===== src/rtl/lsu_pkg.sv =====
// Shared definitions for the load/store unit: funct3 encodings, FSM states and
// lane helpers used by the controller and the load aligner.
package lsu_pkg;

    localparam logic [2:0] F3_B  = 3'b000;
    localparam logic [2:0] F3_H  = 3'b001;
    localparam logic [2:0] F3_W  = 3'b010;
    localparam logic [2:0] F3_BU = 3'b100;
    localparam logic [2:0] F3_HU = 3'b101;

    typedef enum logic [1:0] {
        StIdle,
        StReq,
        StWait,
        StResp
    } lsu_state_e;

    // Size is carried in funct3[1:0], so LBU/LHU share the LB/LH pattern.
    function automatic logic [3:0] be_for(input logic [2:0] funct3, input logic [1:0] off);
        logic [3:0] be;
        case (funct3[1:0])
            2'b00:   be = 4'b0001 << off;
            2'b01:   be = 4'b0011 << off;
            default: be = 4'b1111;
        endcase
        return be;
    endfunction

    function automatic logic op_err(input logic we, input logic [2:0] funct3,
                                    input logic [1:0] off);
        logic legal;
        logic misaligned;
        if (we) begin
            legal = (funct3 == F3_B) || (funct3 == F3_H) || (funct3 == F3_W);
        end else begin
            legal = (funct3 == F3_B) || (funct3 == F3_H) || (funct3 == F3_W) ||
                    (funct3 == F3_BU) || (funct3 == F3_HU);
        end
        case (funct3[1:0])
            2'b01:   misaligned = off[0];
            2'b10:   misaligned = (off != 2'b00);
            default: misaligned = 1'b0;
        endcase
        return !legal || misaligned;
    endfunction

endpackage


===== src/rtl/load_align.sv =====
// Extracts and sign/zero-extends a byte, halfword or word from a raw memory word.
module load_align
    import lsu_pkg::*;
(
    input  logic [2:0]  funct3_i,
    input  logic [1:0]  off_i,
    input  logic [31:0] rdata_i,
    output logic [31:0] data_o
);

    logic [7:0]  byte_v;
    logic [15:0] half_v;

    always_comb begin
        byte_v = rdata_i[{off_i, 3'b000} +: 8];
        half_v = off_i[1] ? rdata_i[31:16] : rdata_i[15:0];
        case (funct3_i)
            F3_B:    data_o = {{24{byte_v[7]}}, byte_v};
            F3_BU:   data_o = {24'h0, byte_v};
            F3_H:    data_o = {{16{half_v[15]}}, half_v};
            F3_HU:   data_o = {16'h0, half_v};
            default: data_o = rdata_i;
        endcase
    end

endmodule


===== src/rtl/lsu_ctrl.sv =====
// RV32I load/store unit: one outstanding transaction, word-aligned memory
// requests with byte enables, registered one-cycle response.
module lsu_ctrl
    import lsu_pkg::*;
#(
    parameter int unsigned MEM_ADDR_W = 32
) (
    input  logic                  clk,
    input  logic                  rst,
    input  logic                  req_valid,
    output logic                  req_ready,
    input  logic                  req_we,
    input  logic [2:0]            req_funct3,
    input  logic [MEM_ADDR_W-1:0] req_addr,
    input  logic [31:0]           req_wdata,
    output logic                  resp_valid,
    output logic [31:0]           resp_rdata,
    output logic                  resp_err,
    output logic                  mem_req,
    output logic                  mem_we,
    output logic [MEM_ADDR_W-1:0] mem_addr,
    output logic [3:0]            mem_be,
    output logic [31:0]           mem_wdata,
    input  logic                  mem_gnt,
    input  logic                  mem_rvalid,
    input  logic [31:0]           mem_rdata
);

    lsu_state_e            state_q, state_d;
    logic                  we_q, we_d;
    logic [2:0]            f3_q, f3_d;
    logic [MEM_ADDR_W-1:0] addr_q, addr_d;
    logic [31:0]           wdata_q, wdata_d;
    logic [31:0]           rdata_q, rdata_d;
    logic                  err_q, err_d;
    logic [31:0]           load_data;
    logic [31:0]           store_data;

    load_align u_load_align (
        .funct3_i (f3_q),
        .off_i    (addr_q[1:0]),
        .rdata_i  (mem_rdata),
        .data_o   (load_data)
    );

    always_ff @(posedge clk) begin
        if (rst) begin
            state_q <= StIdle;
            we_q    <= 1'b0;
            f3_q    <= 3'b000;
            addr_q  <= '0;
            wdata_q <= 32'h0;
            rdata_q <= 32'h0;
            err_q   <= 1'b0;
        end else begin
            state_q <= state_d;
            we_q    <= we_d;
            f3_q    <= f3_d;
            addr_q  <= addr_d;
            wdata_q <= wdata_d;
            rdata_q <= rdata_d;
            err_q   <= err_d;
        end
    end

    // Response registers only change on entry to StResp so they hold between responses.
    always_comb begin
        state_d    = state_q;
        we_d       = we_q;
        f3_d       = f3_q;
        addr_d     = addr_q;
        wdata_d    = wdata_q;
        rdata_d    = rdata_q;
        err_d      = err_q;
        req_ready  = 1'b0;
        mem_req    = 1'b0;
        resp_valid = 1'b0;
        case (state_q)
            StIdle: begin
                req_ready = 1'b1;
                if (req_valid) begin
                    we_d    = req_we;
                    f3_d    = req_funct3;
                    addr_d  = req_addr;
                    wdata_d = req_wdata;
                    if (op_err(req_we, req_funct3, req_addr[1:0])) begin
                        rdata_d = 32'h0;
                        err_d   = 1'b1;
                        state_d = StResp;
                    end else begin
                        state_d = StReq;
                    end
                end
            end
            StReq: begin
                mem_req = 1'b1;
                if (mem_gnt) begin
                    if (we_q) begin
                        rdata_d = 32'h0;
                        err_d   = 1'b0;
                        state_d = StResp;
                    end else begin
                        state_d = StWait;
                    end
                end
            end
            StWait: begin
                if (mem_rvalid) begin
                    rdata_d = load_data;
                    err_d   = 1'b0;
                    state_d = StResp;
                end
            end
            StResp: begin
                resp_valid = 1'b1;
                state_d    = StIdle;
            end
            default: state_d = StIdle;
        endcase
    end

    always_comb begin
        case (f3_q[1:0])
            2'b00:   store_data = {4{wdata_q[7:0]}};
            2'b01:   store_data = {2{wdata_q[15:0]}};
            default: store_data = wdata_q;
        endcase
    end

    // Memory outputs are gated by mem_req so they read zero outside a request.
    assign mem_we     = mem_req & we_q;
    assign mem_addr   = mem_req ? {addr_q[MEM_ADDR_W-1:2], 2'b00} : '0;
    assign mem_be     = mem_req ? be_for(f3_q, addr_q[1:0]) : 4'b0000;
    assign mem_wdata  = (mem_req && we_q) ? store_data : 32'h0;
    assign resp_rdata = rdata_q;
    assign resp_err   = err_q;

endmodule


===== config.mk =====
export PLATFORM = ihp-sg13g2
export DESIGN_NAME = lsu_ctrl
export DESIGN_NICKNAME = d
export VERILOG_FILES = /design/src/rtl/lsu_pkg.sv /design/src/rtl/load_align.sv /design/src/rtl/lsu_ctrl.sv
export SDC_FILE = /design/constraint.sdc
export NUM_CORES = 1
export LEC_CHECK = 0
export ABC_AREA = 1
export BUFFER_PORTS_ARGS = -buffer_cell sg13g2_buf_2
export CORE_MARGIN = 22
export CORE_UTILIZATION = 25
export DETAILED_ROUTE_END_ITERATION = 12
export MAX_ROUTING_LAYER = Metal4
export PLACE_DENSITY = 0.51
export SETUP_SLACK_MARGIN = 0.05
export SYNTH_ARGS = -nofsm -noshare
export SYNTH_HDL_FRONTEND = slang
export SYNTH_HIERARCHICAL = 1
export SYNTH_SLANG_ARGS = --single-unit

===== constraint.sdc =====
create_clock -name clk -period 1.1 [get_ports clk]
set_input_delay 0.22 -clock clk [delete_from_list [all_inputs] [get_ports clk]]
set_output_delay 0.22 -clock clk [all_outputs]
set_load 0.01 [all_outputs]

==> metrics.txt, run 1 <==
most common cell after layout, fill and taps aside=buf_2; synthesized area=11100 µm²; TNS Setup=-16390 ps; CP max FO=8; Num CTS Buffers=17; final worst path period need=1350 ps; worst reg-to-reg path cell count=13; final hold vios=0; Worst Hold Depth=2; hold buffers post-CTS=0; RSZ-0062 raised after global routing=true; CP arrival=1130 ps; GR Layer Usage Metal2=0.154; CTS tree=built; nets=1393; die area=64700 µm²; layout overhead on the synthesized area=58.4%; period utilisation layout=1.23; n_diodes=0; initial antenna violation count=0; max-fanout violation count=1; clock skew=9.93 ps; hold crit path type=in2reg; Buffers on Ports=207; CTS Root Cell=buf_8; Worst setup EP type=output pin; H-Tree Depth=4; Comb power frac=0.360; Worst path max stage delay=200 ps; core area=43700 µm²; VDD IR max=0.0171 V; post-DP HPWL=26.7 mm; post-route ant nets=0; clk sinks=103; GRT Util Overall=0.0921; CP startpoint=state_q[1]$_SDFFE_PP0P_; Max-slew headroom=0.916; well tap count=0; startpoint types=flop; Total Power=15.6 mW; wire length on Metal4=628 µm; CP Data Required Time=880 ps; CP Class=reg2out; CP most frequent cell=buf_2; critical register-to-register path startpoint=f3_q[0]$_SDFFE_PP0P_; failing checks=max-fanout violations, negative setup slack; Clock power frac=0.225; residual DRC count=0; grt Metal4 use=0.00162; Overflow after GRT=0; pwr dens=889 nW/µm²; largest net degree at the start of global routing=17; final worst slack=-252 ps; worst-skew pair later-pin latency=300 ps; Metal2 wire length=16.8 mm; register bit total from synthesis=103; Metal3 wire length=15.5 mm; final WL=32.9 mm; Cell Chain, Critical Path=inv_2 -> nand2_2 -> buf_4 -> buf_1 -> buf_2 -> buf_8 -> buf_16 -> nor2_2 -> buf_2; Avg Inst Size Synth=13.6 µm²; grt Metal3 use=0.115; max-cap violation count=0; most frequent cells in the layout=236 x buf_2, 118 x nor2_2, 105 x nand2_1; worst hold slack=72.5 ps; starting density of the core=0.253; Max stage delay cell, worst path=dfrbpq_2; IO Count=210; vias in the first global route=6864; layout cell share with drive strength beyond 1=0.391; Sw Pwr=4.25 mW; worst hold start=rst; sequential fraction of the synthesis area=0.456; via count=6438; fin. max-slew vios=0; LEAKAGE=1760 nW; clock transition at the registers of the reported paths=30 ps; GP Congestion=0.736; Site Rows=55; Via density=4.95; Synth warnings=4; First-pass DRT Iterations=4; internal reg-to-reg setup slack=-160 ps; Slew @ Worst Pin=211 ps; Die Wd=254 µm; Max Fclk=740 MHz; P_int=11.3 mW; Sw Ratio=0.273; DR iter-0 viols=196; clk buf depth=2; count of cell types in the netlist=30; DR WL/cell=25.3 µm; grt peak-use layer=Metal2; die span in y=254 µm; Synth Instances=813; setup violators final=101; Flop pwr share=0.415; global-route wire length before repair=48.3 mm; outcome=finished, violations left
-- synth_stat cells --
cell type	instances	area share
nand4_1	1	0.00098
nor2_1	115	0.075
a221oi_1	9	0.012
nor2b_1	4	0.0033
buf_4	3	0.0039
buf_1	37	0.024
nand2b_1	17	0.014
and2_1	1	0.00082
inv_2	4	0.0026
buf_8	4	0.0085
nand2_2	5	0.0049
a21oi_2	1	0.0013
buf_16	3	0.012
nand3_1	63	0.052
inv_8	2	0.0033
dlygate4sd1_1	1	0.0013
nand2b_2	1	0.0013
nor2_2	44	0.043
nor3_2	1	0.0015
nor3_1	1	0.00082
tielo	1	0.00066
o21ai_1	84	0.069
dfrbpq_1	103	0.46
mux2_1	1	0.0016
inv_1	88	0.043
tiehi	1	0.00066
a21oi_1	95	0.078
buf_2	13	0.011
inv_4	1	0.00098
nand2_1	109	0.072
-- flip-flops by register name (all words and copies together), names as in the netlist --
name,count
state_q,2
resp_err,1
resp_rdata,32
f3_q,3
we_q,1
addr_q,32
wdata_q,32
-- worst max-delay path, delay by kind of cell, from the launching register on --
family / cells / cell delay, ps
buffers and inverters: 7 / 520
flip-flops: 1 / 200
AND/OR/NAND/NOR: 2 / 110
-- path summary, 6_finish.rpt --
check,endpoint
worst max-delay path,mem_addr[23]
worst min-delay path,state_q[0]$_SDFFE_PP0P_
worst max register to register,resp_rdata[24]$_SDFFE_PP0P_
worst min register to register,wdata_q[25]$_SDFFE_PP0P_
-- through the flow --
stage               cells  cell area [µm²]   util  worst slack, ps
detailed placement   1220            14600  0.335             -375
CTS                  1274            16300  0.374             -254
global placement     1219            14600  0.335             -342
global route         1301            17500  0.401             -350
finish               1301            17500  0.401             -252
floorplan             916            11800      -             57.0
-- final cells by class --
cell class | instances | area (µm²)
clock buffer | 23 | 793
inverter | 95 | 570
multi-input combinational | 552 | 5170
fill | 2814 | 26200
timing repair buffer | 414 | 5120
sequential | 103 | 5060
tie | 105 | 762
clock inverter | 9 | 49.0
-- what timing repair did --
| item | in CTS | in global routing |
|---|---|---|
| resized for setup | 114 | 140 |
| pin swaps | 19 | 53 |
| cloned | 0 | 0 |
| setup endpoints to repair | 132 | 163 |
| setup buffers | 24 | 29 |
-- power groups by stage --
stage	clock, mW	combinational (mW)	sequential [mW]
6_report	3.50	5.61	6.47
5_1_grt	3.75	6.11	6.54
4_1_cts	3.60	4.85	6.48
3_5_place_dp	0	4.20	6.53
3_3_place_gp	0	4.21	6.52
2_1_floorplan	0	2.43	6.52
-- cells by family after synthesis --
family,count (synthesis),synth area share
other cells,2,0.00131
simple gates,362,0.270
flops,103,0.456
mux,1,0.00164
compound gates,189,0.160
buf+inv,156,0.111
-- layer usage --
metal,part of all wire,vias up
Metal5,0,-
Metal4,0.019,0
Metal3,0.47,69
Metal2,0.51,2820
Metal1,-,3549
No activity file was read; power rests on OpenSTA's default activity.
==> run 2, diff against run 1 <==
- REMOVE_ABC_BUFFERS: default -> 1
==> run 2 against run 1 <==
The flow still finishes with violations (max-fanout violations, negative setup slack). Critical endpoint is now mem_be[2]. Highest routed layer unchanged. Final area is 0.44% higher. Sequential share of layout area is 0.13 points lower. Largest power group unchanged. Worst hold slack worse by 13 ps.
==> metrics.txt, run 2 (same netlist as run 1, synthesis figures left out) <==
outcome=finished, violations left; failing checks=max-fanout violations, negative setup slack; Site Rows=55 (unchanged); CTS tree=built; clock skew=4.28 ps (-5.65 ps); CP most frequent cell=buf_8; Max-slew headroom=0.907 (-0.00864); Post-Layout Cell Count=1282 (-1.5%); die span in y=254 µm (unchanged); via count=6256 (-2.8%); layout cell share with drive strength beyond 1=0.401 (+0.00970); CP Data Required Time=880 ps (about the same); clock transition at the registers of the reported paths=30 ps (about the same); CP arrival=1140 ps (about the same); First-pass DRT Iterations=4 (unchanged); n_diodes=0 (unchanged); clk buf depth=2 (unchanged); VDD IR max=0.0233 V (+36%); max-fanout violation count=1 (unchanged); largest net degree at the start of global routing=17 (unchanged); Buffers on Ports=207 (unchanged); layout overhead on the synthesized area=59.1%; pwr dens=881 nW/µm² (-0.95%); CTS Root Cell=buf_8; vias in the first global route=6787 (-1.1%); well tap count=0 (unchanged); worst-skew pair later-pin latency=300 ps (about the same); post-route ant nets=0 (unchanged); GP Congestion=0.725 (-1.6%); DR iter-0 viols=213 (+8.7%); final worst slack=-261 ps (-8.76 ps); critical path buffer and inverter count=4 (-3); Slew @ Worst Pin=233 ps (+21.7 ps); CP max FO=3 (-5); Place WS=-124 ps (+252 ps); CP startpoint=f3_q[0]$_SDFFE_PP0P_; RSZ-0062 raised after global routing=true; Worst setup EP type=output pin; starting density of the core=0.253 (unchanged); worst hold start=rst; IO Count=210 (unchanged); post-DP HPWL=25.8 mm (-3.4%); placed cell area=14700 µm² (+0.24%); nets=1380 (-0.93%); most common cell after layout, fill and taps aside=buf_2; final hold vios=0 (unchanged); H-Tree Depth=4 (unchanged); Overflow after GRT=0 (unchanged); die area=64700 µm² (unchanged); clk sinks=103 (unchanged); period utilisation layout=1.24 (+0.00796); GRT Util Overall=0.0886 (-0.00351); delay-heaviest family, CP=buffers and inverters; Worst path max stage delay=230 ps (+30 ps); initial antenna violation count=0 (unchanged); critical register-to-register path startpoint=f3_q[0]$_SDFFE_PP0P_; residual DRC count=0 (unchanged); TNS Setup=-14200 ps (+2190 ps); most frequent cells in the layout=247 x buf_2, 120 x nor2_2, 103 x tiehi; LEAKAGE=1760 nW (-0.41%); Max Fclk=735 MHz (-0.64%); fin. max-slew vios=0 (unchanged); DR WL/cell=24.7 µm (-2.5%); Num CTS Buffers=17 (unchanged); final WL=31.6 mm (-3.9%); global-route wire length before repair=46.5 mm (-3.6%); final core occ=0.402 (+0.00174); hold crit path type=in2reg; final non-filler cell area=17600 µm² (+0.44%); Max stage delay cell, worst path=a221oi_1; setup violators final=164 (+62%); Via density=4.88 (-1.4%); placed cell count=1221 (+0.082%); Die Wd=254 µm (unchanged); startpoint types=flop; CP Class=reg2out; Cell Chain, Critical Path=buf_8 -> buf_1 -> nand2_1 -> a221oi_1 -> buf_2 -> buf_8; max-cap violation count=0 (unchanged); final worst path period need=1360 ps (+8.75 ps); core area=43700 µm² (unchanged)
==> run 2: cell types whose count changed in the layout (fill, tap and decap cells not counted), moves of 6 or more <==
| cell | change |
|---|---|
| buf_4 | -6 |
| a21oi_2 | -8 |
| buf_1 | -27 |
| buf_2 | +11 |
| a21oi_1 | +8 |
| buf_16 | +10 |
| buf_8 | -7 |
==> run 2: power breakdown <==
group / switching (mW) / total [mW] / internal (mW)
combinational: 2.67 / 5.66 / 2.99
sequential: 0.275 / 6.45 / 6.18
clock: 1.18 / 3.38 / 2.20
total: 4.13 / 15.5 / 11.4
==> run 2: layout make-up <==
type,instances,area [µm²]
inverters,95,566
clock inverters,9,49.0
flip-flops and latches,103,5060
multi-input cells,552,5140
repair buffers,401,5270
tie cells,105,762
clock buffers,17,749
fillers,2841,26100
==> run 2: path summary, 6_finish.rpt <==
path                                end  slack (ps)  depth (start not counted)
min reg2reg    wdata_q[16]$_SDFFE_PP0P_         290                          2
max reg2reg  resp_rdata[0]$_SDFFE_PP0P_        -110                         13
max                           mem_be[2]        -260                          6
min             state_q[0]$_SDFFE_PP0P_          60                          2
==> run 2: repair_timing <==
action | in CTS | in global routing
endpoints found under the setup margin | 140 | 170
setup buffers | 20 | 18
gates cloned | 0 | 0
hold buffers | 0 | 0
gates resized for setup | 137 | 125
pin swaps | 19 | 33
==> run 2: through the flow <==
stage	power [mW]	hold WS, ps
floorplan	8.62	267
global placement	10.7	276
detailed placement	10.7	279
CTS	14.8	37.8
global route	16.4	36.4
finish	15.5	59.7
==> run 2: metal layers <==
metal / vias to the layer above / global-route usage / wire, µm
Metal1: 3510 / - / -
Metal3: 49 / 0.114 / 15200
Metal2: 2697 / 0.145 / 16200
Metal4: 0 / 0 / 272
Metal5: - / - / 0
==> run 3, diff against run 2 <==
- SYNTH_HIERARCHICAL: 1 -> default
==> run 3 against run 2 <==
The flow still finishes with violations (max-fanout violations, negative setup slack). Clock-buffer cell count stayed put. Final area fell by 5.4%. Die area shrank 5.0%. Utilization rose by 0.57 points. Synthesized cell count decreased by 8.5%. Highest routed layer unchanged.
==> metrics.txt, run 3 <==
Post-Layout Cell Count=1177 (-8.2%); CP most frequent cell=buf_16; GRT Util Overall=0.0896 (+0.00105); Metal2 wire length=15.2 mm (-6.0%); largest cells by area after synthesis=dfrbpq_1 49%, a21oi_1 10%, nand2_1 7.1%; period utilisation layout=1.20 (-0.0343); Max stage delay cell, worst path=dfrbpq_2; clk sinks=103 (unchanged); sequential fraction of the synthesis area=0.486 (+0.0294); Site Rows=53 (-3.6%); hold crit path type=in2reg; Avg Inst Size Synth=14.0 µm² (+2.7%); IO Count=210 (unchanged); clk buf depth=2 (unchanged); Sw Pwr=3.76 mW (-8.9%); failing checks=max-fanout violations, negative setup slack; final worst path period need=1320 ps (-37.7 ps); DR WL/cell=25.9 µm (+5.1%); fin. max-slew vios=0 (unchanged); clock skew=3.26 ps (-1.02 ps); cell taking the most area after synthesis=dfrbpq_1; initial antenna violation count=0 (unchanged); RSZ-0062 raised after global routing=true; First-pass DRT Iterations=4 (unchanged); nets=1275 (-7.6%); via count=5829 (-6.8%); final hold vios=0 (unchanged); CP arrival=1100 ps (-40 ps); startpoint types=flop; most common cell in the netlist=a21oi_1; Overflow after GRT=0 (unchanged); TNS Setup=-12100 ps (+2110 ps); residual DRC count=0 (unchanged); Metal3 wire length=15.0 mm (-0.90%); CP Class=reg2out; core area=40800 µm² (-6.7%); global-route wire length before repair=44.5 mm (-4.4%); count of cell types in the netlist=23 (-23%); vias in the first global route=6413 (-5.5%); Buffers on Ports=207 (unchanged); max-fanout violation count=1 (unchanged); setup violators final=95 (-42%); P_int=10.7 mW (-5.6%); Via density=4.95 (+1.5%); Clock power frac=0.235 (+0.017); Max-slew headroom=0.907 (about the same); Flop pwr share=0.425 (+0.009); CP Data Required Time=880 ps (about the same); Synth warnings=1 (-3); top cells by count, synth=118 x a21oi_1, 103 x dfrbpq_1, 102 x nand2_1, 89 x nor2_1, 82 x inv_1; die span in y=248 µm (-2.5%); well tap count=0 (unchanged); starting density of the core=0.255 (+0.00180); Num CTS Buffers=17 (unchanged); largest net degree at the start of global routing=17 (unchanged); Die Wd=248 µm (-2.5%); CTS tree=built; Post-synth top flop=dfrbpq_1; Max Fclk=756 MHz (+2.9%); worst-skew pair later-pin latency=300 ps (about the same); VDD IR max=0.00976 V (-58%); DR iter-0 viols=208 (-2.3%); Slew @ Worst Pin=234 ps (+1.66 ps); wire length on Metal4=274 µm (+0.74%); H-Tree Depth=4 (unchanged); GP Congestion=0.745 (+2.8%); register bit total from synthesis=103 (unchanged); layout cell share with drive strength beyond 1=0.415 (+0.0137); max-cap violation count=0 (unchanged); most frequent cells in the layout=237 x buf_2, 105 x a21oi_1, 103 x tiehi; Worst setup EP type=output pin; placed cell count=1119 (-8.4%); post-DP HPWL=24.6 mm (-4.7%); final worst slack=-223 ps (+37.7 ps); outcome=finished, violations left; Sw Ratio=0.259 (-0.00696); worst hold slack=118 ps (+58.2 ps); Cell Chain, Critical Path=inv_2 -> nand2_2 -> nor2_2 -> inv_4 -> buf_16 -> buf_16 -> nor2_1 -> buf_2; layout overhead on the synthesized area=60.2%; Comb power frac=0.340 (-0.025); CP max FO=7 (+4); Worst path max stage delay=190 ps (-40 ps); most common cell after layout, fill and taps aside=buf_2; synthesized area=10400 µm² (-6.1%); Total Power=14.5 mW (-6.5%); post-route ant nets=0 (unchanged); pwr dens=871 nW/µm² (-1.2%); LEAKAGE=1620 nW (-7.5%); share of the synthesized area in the top cell type=0.486 (+0.0294); die area=61400 µm² (-5.0%); CTS Root Cell=buf_8; final core occ=0.408 (+0.00571); final WL=30.5 mm (-3.5%); n_diodes=0 (unchanged); clock transition at the registers of the reported paths=30 ps (about the same); Synth Instances=744 (-8.5%)
[run 3: cell types whose count changed after synthesis, moves of 7 or more]
cell      before  now
a21oi_1       95  118
a21oi_2        1   15
a22oi_1        0    7
nand2_1      109  102
nand2_2        5   25
nand2b_1      17   10
nand3_1       63   24
nor2_1       115   89
nor2_2        44    2
nor2b_1        4   14
[run 3: final timing paths]
kind / from / end / slack, ps / depth (start not counted)
min reg2reg: wdata_q[25]$_SDFFE_PP0P_ / wdata_q[25]$_SDFFE_PP0P_ / 290 / 2
max: state_q[1]$_SDFFE_PP0P_ / mem_wdata[30] / -220 / 8
min: req_wdata[13] / wdata_q[13]$_SDFFE_PP0P_ / 120 / 3
max reg2reg: f3_q[1]$_SDFFE_PP0P_ / resp_rdata[8]$_SDFFE_PP0P_ / -140 / 12
[run 3: critical path: cells and delay by family, from the launching register on]
| kind | cells | cell delay, ps |
|---|---|---|
| simple gates | 3 | 250 |
| buf+inv | 5 | 360 |
| flops | 1 | 190 |
[run 3: per-stage QoR]
step           setup WS [ps]  cell area [µm²]
2_1_floorplan          -1650            10600
3_3_place_gp           -21.0            13900
3_5_place_dp           -30.5            13900
4_1_cts                 -237            15800
5_1_grt                 -303            16600
6_report                -223            16600
[run 3: cells by family (layout without fill, tap and decap cells)]
logic type      count (synthesis)  in the layout  share of synthesized area
simple gates                  271            271                      0.209
compound gates                226            226                      0.211
buf+inv                       142            472                     0.0936
flops                         103            103                      0.486
other cells                     2            105                    0.00140
[run 3: power by group through the flow]
stage                     Clock (mW)  Sequential [mW]  Combinational, mW
after floorplan                    0             6.21               1.62
after global placement             0             6.17               3.48
after detailed placement           0             6.18               3.48
after CTS                       3.49             6.15               4.29
after global routing            3.64             6.20               5.36
final                           3.41             6.15               4.93
[run 3: per-layer routing]
layer / track usage / up-vias / part of all wire
Metal2: 0.143 / 2541 / 0.50
Metal5: - / - / 0
Metal3: 0.118 / 44 / 0.49
Metal4: 0 / 0 / 0.0090
Metal1: - / 3244 / -
[run 3: cell type report]
type | instances | area (µm²)
sequential | 103 | 5050
multi-input combinational | 497 | 4760
timing repair buffer | 361 | 4780
clock inverter | 9 | 49.0
tie | 105 | 762
inverter | 85 | 488
fill | 2629 | 24100
clock buffer | 17 | 749
[run 3: repair_timing]
| item | 4_1_cts | 5_1_grt |
|---|---|---|
| hold buffers | 0 | 0 |
| pin swaps | 19 | 58 |
| setup endpoints to repair | 153 | 161 |
| endpoints found under the hold margin | 0 | 0 |
| gates resized for setup | 142 | 99 |
| setup buffers | 22 | 19 |
